`src/rtl/cam_capture_rgb332.sv`:
```
// OV7670 RGB565 byte-stream capture, packed to RGB332 and written one byte per pixel to the frame buffer.
// Optional build macro CAM_TEST_PATTERN_EN replaces camera data with 8 vertical colour bars.
module cam_capture_rgb332 #(
    parameter int AW    = 17,
    parameter int DW    = 8,
    parameter int IMG_W = 160,
    parameter int IMG_H = 120
) (
    input  logic          clk,
    input  logic          rst,
    input  logic          en,
    input  logic          vsync,
    input  logic          href,
    input  logic [7:0]    px_data,
    output logic [AW-1:0] mem_px_addr,
    output logic [DW-1:0] mem_px_data,
    output logic          px_wr,
    output logic          frame_done,
    output logic          busy
);

    localparam int CW = $clog2(IMG_W + 1);
    localparam int RW = $clog2(IMG_H + 1);
    localparam logic [CW-1:0] COL_MAX   = CW'(IMG_W);
    localparam logic [RW-1:0] ROW_MAX   = RW'(IMG_H);
    localparam logic [AW-1:0] LINE_STEP = AW'(IMG_W);

    typedef enum logic [1:0] {
        IDLE,
        WAIT_VS,
        CAPTURE,
        DONE
    } state_t;

    state_t          state;
    logic            vsync_q;
    logic            href_q;
    logic            phase;
    logic [5:0]      b1;
    logic [CW-1:0]   col;
    logic [RW-1:0]   row;
    logic [AW-1:0]   line_base;

    logic            vs_fall;
    logic            vs_rise;
    logic            href_rise;
    logic            href_fall;
    logic            cur_phase;
    logic            px_done;
    logic            in_window;
    logic [DW-1:0]   px_pixel;

    always_comb begin
        vs_fall   = vsync_q & ~vsync;
        vs_rise   = ~vsync_q & vsync;
        href_rise = ~href_q & href;
        href_fall = href_q & ~href;
        // the byte arriving with the href rise is always the first byte of a pixel
        cur_phase = href_rise ? 1'b0 : phase;
        px_done   = (state == CAPTURE) && href && cur_phase;
        in_window = (col < COL_MAX) && (row < ROW_MAX);
    end

`ifdef CAM_TEST_PATTERN_EN
    localparam logic [CW-1:0] BAR_W = CW'(IMG_W / 8);
    logic [CW-1:0] bar;

    always_comb begin
        bar = col / BAR_W;
        case (bar)
            CW'(0):  px_pixel = 8'hFF;
            CW'(1):  px_pixel = 8'hFC;
            CW'(2):  px_pixel = 8'h1F;
            CW'(3):  px_pixel = 8'h1C;
            CW'(4):  px_pixel = 8'hE3;
            CW'(5):  px_pixel = 8'hE0;
            CW'(6):  px_pixel = 8'h03;
            default: px_pixel = 8'h00;
        endcase
    end
`else
    // b1 keeps only R[7:5] and G-high[2:0]; b2 supplies G-low/B bits [4:3]
    always_comb px_pixel = {b1[5:3], b1[2:0], px_data[4:3]};
`endif

    always_ff @(posedge clk or negedge rst) begin
        if (!rst) begin
            state       <= IDLE;
            vsync_q     <= 1'b0;
            href_q      <= 1'b0;
            phase       <= 1'b0;
            b1          <= '0;
            col         <= '0;
            row         <= '0;
            line_base   <= '0;
            mem_px_addr <= '0;
            mem_px_data <= '0;
            px_wr       <= 1'b0;
            frame_done  <= 1'b0;
            busy        <= 1'b0;
        end else begin
            vsync_q    <= vsync;
            href_q     <= href;
            px_wr      <= 1'b0;
            frame_done <= 1'b0;

            if (!href)
                phase <= 1'b0;
            else
                phase <= ~cur_phase;

            if (href && !cur_phase)
                b1 <= {px_data[7:5], px_data[2:0]};

            case (state)
                IDLE: begin
                    if (en)
                        state <= WAIT_VS;
                end
                WAIT_VS: begin
                    if (vs_fall) begin
                        state     <= CAPTURE;
                        busy      <= 1'b1;
                        row       <= '0;
                        col       <= '0;
                        line_base <= '0;
                    end
                end
                CAPTURE: begin
                    if (vs_rise) begin
                        state      <= DONE;
                        busy       <= 1'b0;
                        frame_done <= 1'b1;
                    end else begin
                        if (px_done) begin
                            if (in_window) begin
                                px_wr       <= 1'b1;
                                mem_px_addr <= line_base + AW'(col);
                                mem_px_data <= px_pixel;
                            end
                            if (col < COL_MAX)
                                col <= col + CW'(1);
                        end
                        // line_base stops advancing with row so it never exceeds IMG_W*IMG_H
                        if (href_fall) begin
                            col <= '0;
                            if (row < ROW_MAX) begin
                                row       <= row + RW'(1);
                                line_base <= line_base + LINE_STEP;
                            end
                        end
                    end
                end
                DONE: begin
                    state <= en ? WAIT_VS : IDLE;
                end
                default: state <= IDLE;
            endcase
        end
    end

endmodule

```
`config.mk`:
```
export PLATFORM = ihp-sg13g2
export DESIGN_NAME = cam_capture_rgb332
export DESIGN_NICKNAME = d
export VERILOG_FILES = /design/src/rtl/cam_capture_rgb332.sv
export SDC_FILE = /design/constraint.sdc
export NUM_CORES = 1
export LEC_CHECK = 0
export BUFFER_PORTS_ARGS = -buffer_cell sg13g2_buf_1
export CORE_UTILIZATION = 50
export CTS_CLUSTER_SIZE = 4
export DETAILED_ROUTE_END_ITERATION = 8
export PLACE_DENSITY = 0.69
export SETUP_SLACK_MARGIN = 0.1
export SLEW_MARGIN = 20
export SYNTH_ARGS = -nofsm -noshare
export SYNTH_HDL_FRONTEND = slang
export SYNTH_SLANG_ARGS = --single-unit
```
`constraint.sdc`:
```
create_clock -name clk -period 2.1 [get_ports clk]
set_input_delay 0.42 -clock clk [delete_from_list [all_inputs] [get_ports clk]]
set_output_delay 0.42 -clock clk [all_outputs]
set_load 0.02 [all_outputs]
```
==> metrics.md, run 1 <==
| Metric | Value |
|---|---|
| Run status | `finished, violations left` |
| Failing checks | `fanout limit` |
| Vias in the first global route | `~2500` |
| Max Cap Violations | `0` |
| Class of the tightest hold or removal check | `primary input to register` |
| Synthesis warning total | `1` |
| Gr usage total | `~6.6%` |
| CTS Buf Count | `17` |
| Wire length of the first global-routing pass | `approximately 15000 um` |
| Post-synthesis instance area | `about 0.0057 mm2` |
| Starting density of the core | `52.8%` |
| Total Nets Final | `395` |
| Hold buffers post-CTS | `0` |
| Headroom to the max-slew limit | `around 87%` |
| GP Congestion | `approximately 0.47` |
| Sinks on the clock net | `66` |
| Endpoint class of the critical path | `register` |
| Number of levels in the clock H-tree | `4` |
| Endpoint with the worst hold slack | `href_q` |
| Worst reg2reg endpoint | `row[4]` |
| Root buffer selected by CTS | `sg13g2_buf_4` |
| Fill cell instance count of the final layout | `564` |
| Buffers inserted during post-CTS setup optimization | `0` |
| Buffers on Ports | `40` |
| Peak clock frequency supported by timing | `approximately 600 MHz` |
| Later-pin clock latency in the skew report | `about 0.33 ns` |
| Largest net degree at the start of global routing | `17` |
| Clock period minus final worst setup slack | `~1.7 ns` |
| Total negative slack for setup checks | `0 ns` |
| Initial DRT Pass Iterations | `4` |
| Yosys reg bits | `66` |
| DRC | `0` |
| Area overhead of the layout relative to synthesis | `14.4%` |
| Antenna Diode Count | `0` |
| Critical path type | `register to register` |
| Total detailed-routing wirelength | `9000 um` |
| Congestion Overflow GR | `0` |
| Initial antenna violation count | `0` |
| Topmost layer with routed signal wires | `Metal4` |
| Period Utilization, post-route | `about four fifths` |
| Share of total power in sequential cells | `59.7%` |
| Final slew viol count | `0` |
| Count of different cell masters after synthesis | `30` |
| Number of cells traversed by the worst register-to-register path | `7` |
| Critical path arrival | `1.89 ns` |
| Total Metal4 wirelength after detailed routing | `~43 um` |
| Tapcells inserted | `0` |
| Hold Crit Depth | `1` |
| Total of endpoints with negative setup slack in the final report | `0` |
| Critical Path Fanout Max | `6` |
| DRT iter0 DRCs | `~110` |
| Routed via count divided by cell count | `~6.1` |
| Die Area | `0.0202 mm2` |
| PostCTS Resize Cnt | `0` |
| Reported leakage power | `between 300 and 400 nW` |
| Per-cell routed wire length | `22.8 um` |
| Metal3 wirelength from detailed routing | `4210 um` |
| Fraction of the yosys area taken by sequential cells | `a little under three fifths` |
| Count of antenna-violating nets left after detailed routing | `0` |
| Slew at the pin with the worst max-slew slack | `roughly 0.33 ns` |
| Clock network fraction of total power | `between 20 and 30%` |
| Peak supply drop | `~7.4 mV` |
| Floorplan die height | `142 um` |
| Detailed placement HPWL | `6770 um` |
| Power Dens Cells | `between 500 and 600 mW/mm2` |
| Final core utilization | `between 60 and 70%` |
| RSZ-0062 raised after global routing | `false` |
| Row count | `27` |
| Worst-case register-to-register setup slack | `~0.42 ns` |
| Worst Skew | `~0.0034 ns` |
| Number of max-fanout violations in the final report | `1` |
| Clock tree from TritonCTS | `done` |
| Num ports | `41` |
| Required time of the worst setup path | `~2.3 ns` |
| Post-route Metal2 wirelength | `about 4700 um` |
| Routed via count | `2390` |
| Core footprint | `about 0.011 mm2` |
| Number of buffers between clock root and the deepest sink | `2` |
| Proportion of total power due to net switching | `between 20% and 30%` |
| Critical path launch point type | `register` |
| Hold violation total from the final report | `0` |
| Post-Syn Instances | `312` |
| Ys flop type | `sg13g2_dfrbpq_1` |
| Hold path startpoint | `href` |
| Int Pwr | `about 2.7 mW` |
| Fraction of layout cells with a size suffix above 1 | `5.58%` |
| Clock input transition at the sequential cells of the worst setup and hold paths | `roughly 0.03 ns` |
| Startpoint of the most critical register-to-register path | `state[1]` |
| Post-synth net total | `roughly 330` |
| Die W | `approximately 140 um` |
| Syn avg cell area | `roughly 18 um2` |
| Switching power of the nets | `~0.68 mW` |
| Power share of the combinational group | `a little under an eighth` |
synth_stat cells (2+ instances only):
cell type | instances | share of area (%)
sg13g2_xnor2_1 | 16 | 4.0
sg13g2_nand2b_1 | 5 | 0.79
sg13g2_or3_1 | 2 | 0.44
sg13g2_nor4_1 | 6 | 1.1
sg13g2_o21ai_1 | 40 | 6.3
sg13g2_a21oi_1 | 14 | 2.2
sg13g2_a221oi_1 | 3 | 0.76
sg13g2_dfrbpq_1 | 66 | 56
sg13g2_nor3_1 | 5 | 0.79
sg13g2_or2_1 | 2 | 0.32
sg13g2_and3_1 | 4 | 0.89
sg13g2_mux2_1 | 21 | 6.6
sg13g2_nor2_1 | 14 | 1.8
sg13g2_nand3_1 | 10 | 1.6
sg13g2_nand2_1 | 36 | 4.6
sg13g2_and2_1 | 4 | 0.63
sg13g2_nand3b_1 | 3 | 0.66
sg13g2_buf_2 | 5 | 0.79
sg13g2_a21o_1 | 10 | 2.2
sg13g2_nor2b_1 | 3 | 0.47
sg13g2_nand4_1 | 3 | 0.57
sg13g2_a22oi_1 | 3 | 0.57
sg13g2_and4_1 | 5 | 1.3
sg13g2_buf_1 | 9 | 1.1
sg13g2_inv_1 | 18 | 1.7
placed cells by master (no fill, tap or decap), types with 4 or more instances in the layout:
cell and n:
sg13g2_and3_1 4, sg13g2_o21ai_1 40, sg13g2_nand2_1 36, sg13g2_buf_8 16, sg13g2_xnor2_1 16, sg13g2_nor3_1 5, sg13g2_nand3_1 10, sg13g2_nor4_1 6
sg13g2_buf_1 65, sg13g2_mux2_1 21, sg13g2_and4_1 5, sg13g2_nor2_1 14, sg13g2_and2_1 4, sg13g2_a21oi_1 14, sg13g2_a21o_1 10, sg13g2_nand2b_1 5
sg13g2_dfrbpq_1 66, sg13g2_inv_1 32
through the flow:
step                power [mW]  area, um2  hold WS (ns)  setup WS (ns)  std cells
floorplan                 2.26       5740         0.269          0.751        312
detailed placement        2.40       6090         0.274          0.379        363
finish                    3.34       6560         0.209          0.422        394
CTS                       3.37       6560         0.199          0.432        394
global route              3.49       6560         0.196          0.300        394
global placement          2.39       6090         0.271          0.463        363
kinds of logic (layout without fill, tap and decap cells):
group | count (synthesis) | in the layout | share of synthesized area, %
simple gates | 105 | 105 | 16.8
flops | 66 | 66 | 56.3
mux | 21 | 21 | 6.64
compound gates | 71 | 71 | 12.3
xor+xnor | 16 | 16 | 4.05
buf+inv | 33 | 115 | 3.89
routing by layer:
metal / track usage, % / vias up
Metal5: 0 / -
Metal4: 0 / 0
Metal3: 11.0 / 9
Metal2: 15.9 / 1092
Metal1: - / 1289
cell type report:
type                       instances  area [um2]  area share [%]
sequential                        66        3230            49.3
inverter                          18        98.0            1.49
timing repair buffer              66         481            7.33
clock inverter                    14        76.2            1.16
multi-input combinational        213        2280            34.8
clock buffer                      17         392            5.97
power by group through the flow:
| stage | logic, mW | registers (mW) | clock network [mW] |
|---|---|---|---|
| after global routing | 0.435 | 2.01 | 1.04 |
| after floorplan | 0.223 | 2.04 | 0 |
| final | 0.387 | 2.00 | 0.959 |
| after CTS | 0.393 | 2.00 | 0.980 |
| after global placement | 0.379 | 2.01 | 0 |
| after detailed placement | 0.388 | 2.01 | 0 |
state kept, by name (all words and copies together), names as in the netlist:
signal,count
px_wr,1
col,8
href_q,1
mem_px_addr,17
frame_done,1
vsync_q,1
busy,1
phase,1
state,2
line_base,12
row,7
b1,6
mem_px_data,8
critical path, stage by stage (launching register included):
cell             delay [ns]
sg13g2_dfrbpq_1        0.24
sg13g2_nor2b_2         0.17
sg13g2_buf_1           0.15
sg13g2_nand4_1         0.33
sg13g2_a22oi_1         0.29
sg13g2_buf_1           0.19
sg13g2_a21o_1          0.13
sg13g2_a21oi_1         0.05
worst max path at each step:
stage | start | to | slack (ns) | cells after the start
4_1_cts | state[1] | line_base[10] | 0.43 | 7
5_1_grt | state[1] | row[4] | 0.30 | 7
3_5_place_dp | vsync | row[4] | 0.38 | 7
2_1_floorplan | vsync | line_base[16] | 0.75 | 6
3_3_place_gp | vsync | row[4] | 0.46 | 7
6_report | state[1] | row[4] | 0.42 | 7
Power figures use the tool's default switching activity.
==> run 2: changes to the inputs <==
--- a/config.mk
+++ b/config.mk
@@ -5,11 +5,12 @@
 export SDC_FILE = /design/constraint.sdc
 export NUM_CORES = 1
 export LEC_CHECK = 0
+export ABC_AREA = 1
 export BUFFER_PORTS_ARGS = -buffer_cell sg13g2_buf_1
 export CORE_UTILIZATION = 50
 export CTS_CLUSTER_SIZE = 4
 export DETAILED_ROUTE_END_ITERATION = 8
-export PLACE_DENSITY = 0.69
+export PLACE_DENSITY = 0.72
 export SETUP_SLACK_MARGIN = 0.1
 export SLEW_MARGIN = 20
 export SYNTH_ARGS = -nofsm -noshare
==> constraint.sdc (replaced) <==
create_clock -name clk -period 1.42 [get_ports clk]
set_input_delay 0.284 -clock clk [delete_from_list [all_inputs] [get_ports clk]]
set_output_delay 0.284 -clock clk [all_outputs]
set_load 0.02 [all_outputs]
==> run 2 against run 1 <==
Compared with the run above:
- the run still ends with fanout limit unresolved
- critical endpoint is now mem_px_addr[1]
- design area rose by 2.2%
- wire length rose by 0.34%
- clock-buffer cell count did not move
==> metrics.md, run 2 <==
| Metric | Value |
|---|---|
| Run status | `finished, violations left` |
| Failing checks | `fanout limit` |
| Biggest area consumer among synthesized cells | `sg13g2_dfrbpq_1` |
| Later-pin clock latency in the skew report | `0.33 ns (about the same)` |
| Reported leakage power | `296 nW (-2.4%)` |
| Switching power of the nets | `1.21 mW (+78%)` |
| Proportion of total power due to net switching | `22.2% (+1.8 points)` |
| Final cell count without fillers | `468 (+19%)` |
| PnR worst setup slack | `0.145 ns (-0.277 ns)` |
| Fraction of layout cells with a size suffix above 1 | `9.83% (+4.2 points)` |
| Total power consumption of the routed design | `5.45 mW (+63%)` |
| Syn avg cell area | `15.7 um2 (-15%)` |
| Period Utilization, post-route | `89.8% (+9.9 points)` |
| Clock input transition at the sequential cells of the worst setup and hold paths | `0.03 ns (about the same)` |
| Per-cell routed wire length | `19.3 um (-16%)` |
| Max FFs per register | `17 (unchanged)` |
| Minimum hold slack | `0.0434 ns (-0.165 ns)` |
| Floorplan die height | `142 um (-0.38%)` |
| Sinks on the clock net | `66 (unchanged)` |
| Final slew viol count | `0 (unchanged)` |
| Peak supply drop | `7.58 mV (+1.8%)` |
| Num ports | `41 (unchanged)` |
| Headroom to the max-slew limit | `89.1% (+2.4 points)` |
| RSZ-0062 raised after global routing | `false` |
| Slew at the pin with the worst max-slew slack | `0.273 ns (-0.0589 ns)` |
| Fraction of the yosys area taken by sequential cells | `56.9% (+0.58 points)` |
| Die Area | `0.0200 mm2 (-0.77%)` |
| Post-Place Worst Slack | `0.0662 ns (-0.313 ns)` |
| Most instantiated cells after synthesis | `sg13g2_nand2_1 (75), sg13g2_dfrbpq_1 (66), sg13g2_inv_1 (51)` |
| Total detailed-routing wirelength | `9030 um (+0.34%)` |
| Post-Syn Instances | `362 (+16%)` |
| Critical Path Fanout Max | `8 (+2)` |
| Placed Area | `0.00612 mm2 (+0.48%)` |
| CTS Buf Count | `17 (unchanged)` |
| Buffers on Ports | `40 (unchanged)` |
| Clock network fraction of total power | `25.7% (-3.0 points)` |
| Clock tree from TritonCTS | `done` |
| Total Nets Final | `469 (+19%)` |
| Endpoint class of the critical path | `register` |
| Wire length of the first global-routing pass | `14800 um (-0.58%)` |
| Number of levels in the clock H-tree | `4 (unchanged)` |
| Routed via count divided by cell count | `5.46 (-9.9%)` |
| Ys flop type | `sg13g2_dfrbpq_1` |
| Highest-count cells in the layout ignoring fill and taps | `sg13g2_nand2_1 (75), sg13g2_buf_1 (71), sg13g2_dfrbpq_1 (66)` |
| Critical path launch point type | `register` |
| Hold violation total from the final report | `0 (unchanged)` |
| Number of cells traversed by the worst register-to-register path | `10 (+3)` |
| Leading cell type in the layout, fill and taps excluded | `sg13g2_nand2_1` |
| Congestion Overflow GR | `0 (unchanged)` |
| Core footprint | `0.0108 mm2 (-0.45%)` |
| Power Dens Cells | `813 mW/mm2 (+60%)` |
| Die W | `142 um (-0.38%)` |
| Final Instance Area | `0.00670 mm2 (+2.2%)` |
| Required time of the worst setup path | `1.62 ns (-0.69 ns)` |
| Share of total power in sequential cells | `58.4% (-1.3 points)` |
| Biggest regs | `mem_px_addr x17, line_base x12` |
| Post-synth net total | `375 (+15%)` |
| Starting density of the core | `52.5% (-0.30 points)` |
| Power share of the combinational group | `15.9% (+4.3 points)` |
| Count of different cell masters after synthesis | `28 (-6.7%)` |
| Total negative slack for setup checks | `0 ns (unchanged)` |
| Initial DRT Pass Iterations | `4 (unchanged)` |
| Worst Skew | `0.00326 ns (-0.000124 ns)` |
| Critical path arrival | `1.48 ns (-0.41 ns)` |
| Number of max-fanout violations in the final report | `1 (unchanged)` |
| GP Congestion | `0.465 (-0.28%)` |
| Critical path type | `register to register` |
| Gr usage total | `6.57% (-0.020 points)` |
| Largest net degree at the start of global routing | `17 (unchanged)` |
| Count of antenna-violating nets left after detailed routing | `0 (unchanged)` |
| Peak clock frequency supported by timing | `784 MHz (+32%)` |
| Initial antenna violation count | `0 (unchanged)` |
| Routed via count | `2557 (+7.0%)` |
| DP Cell Count | `428 (+18%)` |
| Synthesis warning total | `1 (unchanged)` |
| DRC | `0 (unchanged)` |
| Final core utilization | `61.9% (+1.6 points)` |
| Hold Crit Depth | `1 (unchanged)` |
| Tapcells inserted | `0 (unchanged)` |
| Max Cap Violations | `0 (unchanged)` |
| Total of endpoints with negative setup slack in the final report | `0 (unchanged)` |
| Top-count cell post-synth | `sg13g2_nand2_1` |
| Detailed placement HPWL | `6900 um (+1.9%)` |
| Root buffer selected by CTS | `sg13g2_buf_4` |
| Area overhead of the layout relative to synthesis | `18.0%` |
| Biggest area contributors in the synthesized netlist | `sg13g2_dfrbpq_1 (57%), sg13g2_nand2_1 (9.6%), sg13g2_nand3_1 (5.4%)` |
| DRT iter0 DRCs | `133 (+18%)` |
| Clock period minus final worst setup slack | `1.28 ns (-0.403 ns)` |
| Antenna Diode Count | `0 (unchanged)` |
| Vias in the first global route | `2559 (+2.9%)` |
| Register ranked first by flip-flop count | `mem_px_addr` |
| Fill cell instance count of the final layout | `565 (+0.18%)` |
| Int Pwr | `4.24 mW (+59%)` |
| Yosys reg bits | `66 (unchanged)` |
| Fraction of synthesized cell area taken by the top area cell type | `56.9% (+0.58 points)` |
| Number of buffers between clock root and the deepest sink | `2 (unchanged)` |
| Row count | `27 (unchanged)` |
| Class of the tightest hold or removal check | `primary input to register` |
| Post-synthesis instance area | `0.00568 mm2 (-1.0%)` |
==> run 2: cell types whose count changed after synthesis, sizes merged, moves of 4 or more <==
cell / change
mux2: -19
nand2: +42
o21ai: -15
nor4: -6
and4: -5
nor2: +29
buf: -5
nand3: +24
a21oi: +14
a21o: -9
inv: +36
xnor2: -15
and3: -4
==> run 2: power groups by stage <==
stage / Clock (mW) / Combinational (mW) / Sequential, mW
final: 1.40 / 0.866 / 3.18
after floorplan: 0 / 0.413 / 3.33
after CTS: 1.43 / 0.867 / 3.18
after detailed placement: 0 / 0.860 / 3.21
after global placement: 0 / 0.839 / 3.20
after global routing: 1.51 / 0.981 / 3.21
==> run 2: layout make-up <==
type	count	area, um2	area share, %
inverters	54	299	4.47
multi-input cells	232	1980	29.6
clock buffers	17	392	5.85
clock inverters	14	76.2	1.14
repair buffers	85	720	10.7
flip-flops and latches	66	3230	48.2
==> run 2: repair_timing <==
| item | CTS | global route |
|---|---|---|
| setup buffers | 0 | 9 |
| hold buffers | 0 | 0 |
| setup endpoints to repair | 0 | 17 |
| resized for setup | 0 | 8 |
==> run 2: worst max-delay path, stage by stage, from the launching register on <==
cell and delay, ns:
sg13g2_dfrbpq_1 0.18, sg13g2_inv_1 0.04, sg13g2_nor2_2 0.10, sg13g2_o21ai_1 0.10
sg13g2_nor3_2 0.16, sg13g2_inv_2 0.06, sg13g2_nor2_2 0.14, sg13g2_buf_2 0.13
sg13g2_buf_4 0.11, sg13g2_nor2_1 0.05, sg13g2_a21oi_1 0.07
==> run 2: cells by family after synthesis <==
family | after synthesis | synth area share (%)
simple gates | 172 | 24.5
flops | 66 | 56.9
buf+inv | 64 | 8.27
compound gates | 56 | 9.13
xor+xnor | 2 | 0.511
mux | 2 | 0.639
==> run 2: final timing paths <==
| kind | end | slack, ns | start |
|---|---|---|---|
| hold / removal | vsync_q | 0.04 | vsync |
| setup / recovery | mem_px_addr[1] | 0.14 | state[1] |
| hold reg to reg | row[6] | 0.28 | row[6] |
| max in group asynchronous | mem_px_addr[4] | 0.76 | rst |
| min in group asynchronous | vsync_q | 0.27 | rst |
| setup reg to reg | mem_px_addr[1] | 0.14 | state[1] |
==> run 2: layer usage <==
metal | GRT usage [%] | vias to the layer above | wire length [um]
Metal1 | - | 1404 | -
Metal4 | 0.0232 | 0 | 189
Metal2 | 17.5 | 1106 | 5110
Metal5 | 0 | - | 0
Metal3 | 9.71 | 47 | 3730
==> run 3: changes to the inputs <==
--- a/config.mk
+++ b/config.mk
@@ -7,6 +7,7 @@
 export LEC_CHECK = 0
 export ABC_AREA = 1
 export BUFFER_PORTS_ARGS = -buffer_cell sg13g2_buf_1
+export CORE_ASPECT_RATIO = 0.8
 export CORE_UTILIZATION = 50
 export CTS_CLUSTER_SIZE = 4
 export DETAILED_ROUTE_END_ITERATION = 8
==> run 3 against run 2 <==
Compared with the run above:
- the flow still finishes with violations (fanout limit)
- global-route usage decreased by 0.21 points
- worst hold slack gained 0.0072 ns
- final cell count is 1.1% lower
- largest cell class unchanged
- utilization grew 0.85 points
- highest routed layer is now Metal5
- largest power group unchanged
- design area increased by 0.70%
- register-to-register slack improved by 0.02 ns
- critical endpoint is now mem_px_data[4]
- sequential power hardly changed
- worst setup slack gained 0.025 ns
==> metrics.md, run 3 (synthesized netlist as in run 2, its figures left out) <==
| Metric | Value |
|---|---|
| Max Cap Violations | `0 (unchanged)` |
| Biggest regs | `mem_px_addr x17, line_base x12` |
| Critical path arrival | `1.46 ns (-0.02 ns)` |
| Leading cell type in the layout, fill and taps excluded | `sg13g2_nand2_1` |
| Headroom to the max-slew limit | `87.7% (-1.4 points)` |
| Run status | `finished, violations left` |
| Tapcells inserted | `0 (unchanged)` |
| Final slew viol count | `0 (unchanged)` |
| Clock period minus final worst setup slack | `1.25 ns (-0.0249 ns)` |
| Post-route Metal2 wirelength | `4940 um (-3.2%)` |
| Highest-count cells in the layout ignoring fill and taps | `sg13g2_nand2_1 (75), sg13g2_dfrbpq_1 (65), sg13g2_inv_1 (64)` |
| Fraction of layout cells with a size suffix above 1 | `11.9% (+2.0 points)` |
| Root buffer selected by CTS | `sg13g2_buf_4` |
| Total Nets Final | `464 (-1.1%)` |
| Vias in the first global route | `2554 (-0.20%)` |
| Wire length of the first global-routing pass | `14900 um (+0.29%)` |
| Clock tree from TritonCTS | `done` |
| Clock input transition at the sequential cells of the worst setup and hold paths | `0.03 ns (about the same)` |
| Period Utilization, post-route | `88.1% (-1.8 points)` |
| Total detailed-routing wirelength | `9120 um (+0.95%)` |
| Max FFs per register | `17 (unchanged)` |
| Class of the tightest hold or removal check | `primary input to register` |
| Total Metal4 wirelength after detailed routing | `93 um (-51%)` |
| Sinks on the clock net | `66 (unchanged)` |
| Total negative slack for setup checks | `0 ns (unchanged)` |
| DRT iter0 DRCs | `105 (-21%)` |
| Endpoint class of the critical path | `register` |
| Per-cell routed wire length | `19.7 um (+2.0%)` |
| Clock network fraction of total power | `25.8% (about the same)` |
| Power Dens Cells | `809 mW/mm2 (-0.41%)` |
| Row count | `24 (-11%)` |
| RSZ-0062 raised after global routing | `false` |
| Number of max-fanout violations in the final report | `1 (unchanged)` |
| Buffers on Ports | `40 (unchanged)` |
| Critical path launch point type | `register` |
| Die Area | `0.0201 mm2 (+0.24%)` |
| Largest net degree at the start of global routing | `17 (unchanged)` |
| Worst-case register-to-register setup slack | `0.17 ns (+0.02 ns)` |
| Required time of the worst setup path | `1.63 ns (about the same)` |
| Num ports | `41 (unchanged)` |
| Initial DRT Pass Iterations | `4 (unchanged)` |
| Register ranked first by flip-flop count | `mem_px_addr` |
| Hold violation total from the final report | `0 (unchanged)` |
| Peak clock frequency supported by timing | `800 MHz (+2.0%)` |
| Slew at the pin with the worst max-slew slack | `0.309 ns (+0.0363 ns)` |
| Congestion Overflow GR | `0 (unchanged)` |
| Routed via count divided by cell count | `5.40 (-1.1%)` |
| Failing checks | `fanout limit` |
| Number of buffers between clock root and the deepest sink | `2 (unchanged)` |
| Initial antenna violation count | `0 (unchanged)` |
| Peak supply drop | `8.30 mV (+9.4%)` |
| Fill cell instance count of the final layout | `555 (-1.8%)` |
| Area overhead of the layout relative to synthesis | `18.8%` |
| DRC | `0 (unchanged)` |
| Later-pin clock latency in the skew report | `0.33 ns (about the same)` |
| Critical Path Fanout Max | `7 (-1)` |
| Power share of the combinational group | `15.9% (about the same)` |
| Detailed placement HPWL | `7020 um (+1.7%)` |
| Total of endpoints with negative setup slack in the final report | `0 (unchanged)` |
| Core footprint | `0.0108 mm2 (-0.65%)` |
| Count of antenna-violating nets left after detailed routing | `0 (unchanged)` |
| Critical path type | `register to register` |
| Routed via count | `2502 (-2.2%)` |
| CTS Buf Count | `17 (unchanged)` |
| Switching power of the nets | `1.22 mW (+0.61%)` |
| Worst Skew | `0.00580 ns (+0.00254 ns)` |
| Metal3 wirelength from detailed routing | `4070 um (+9.1%)` |
| Antenna Diode Count | `0 (unchanged)` |
| Die W | `154 um (+8.9%)` |
| Reported leakage power | `289 nW (-2.2%)` |
| Gr usage total | `6.36% (-0.21 points)` |
| Int Pwr | `4.24 mW (+0.20%)` |
| Floorplan die height | `130 um (-7.9%)` |
| GP Congestion | `0.468 (+0.69%)` |
| Share of total power in sequential cells | `58.3% (about the same)` |
| Starting density of the core | `52.8% (+0.35 points)` |
| Proportion of total power due to net switching | `22.3% (+0.071 points)` |
| Number of levels in the clock H-tree | `4 (unchanged)` |
| Final core utilization | `62.8% (+0.85 points)` |
run 3: layout make-up:
| type | instances | area, um2 | area share, % |
|---|---|---|---|
| clock inverters | 14 | 76.2 | 1.13 |
| inverters | 54 | 301 | 4.46 |
| repair buffers | 80 | 764 | 11.3 |
| flip-flops and latches | 66 | 3240 | 47.9 |
| clock buffers | 17 | 392 | 5.80 |
| multi-input cells | 232 | 1980 | 29.4 |
run 3: timing repair:
item / 4_1_cts / 5_1_grt
setup endpoints to repair: 0 / 32
gates resized for setup: 0 / 16
setup buffers: 0 / 10
hold buffers: 0 / 0
run 3: stage by stage:
step	area (um2)	hold slack, ns	total power [mW]	setup slack [ns]	std cells
global route	6750	0.00983	5.74	0.0819	463
global placement	6120	0.272	4.04	0.118	422
floorplan	5680	0.260	3.74	0.304	362
CTS	6580	0.0345	5.50	0.120	453
finish	6750	0.0506	5.46	0.169	463
detailed placement	6120	0.274	4.08	0.0599	422
run 3: worst max-delay path, stage by stage, from the launching register on:
cell and delay, ns:
sg13g2_dfrbpq_2 0.19, sg13g2_inv_1 0.04, sg13g2_nor2_2 0.09, sg13g2_o21ai_1 0.13, sg13g2_nor3_2 0.16, sg13g2_inv_2 0.06
sg13g2_nor2_2 0.10, sg13g2_buf_8 0.11, sg13g2_buf_8 0.08, sg13g2_buf_2 0.08, sg13g2_nor2_1 0.03, sg13g2_a21oi_1 0.06
run 3: worst paths after layout:
kind	startpoint	to	cells past startpoint
setup / recovery	state[1]	mem_px_data[4]	11
max in group asynchronous	rst	row[3]	3
setup reg to reg	state[1]	mem_px_data[4]	11
min in group asynchronous	rst	mem_px_addr[4]	1
hold reg to reg	row[6]	row[6]	2
hold / removal	vsync	vsync_q	1
run 3: metal layers:
| layer | vias to the layer above | part of all wire, % | global-route usage (%) |
|---|---|---|---|
| Metal4 | 3 | 1.0 | 0 |
| Metal5 | - | 0.044 | 0 |
| Metal1 | 1397 | - | - |
| Metal2 | 1079 | 54 | 14.9 |
| Metal3 | 23 | 45 | 11.0 |
run 3: power by group through the flow:
stage	logic, mW	registers, mW	clock network (mW)
3_3_place_gp	0.832	3.21	0
4_1_cts	0.865	3.19	1.44
3_5_place_dp	0.862	3.21	0
6_report	0.867	3.19	1.41
5_1_grt	0.985	3.22	1.53
2_1_floorplan	0.413	3.33	0
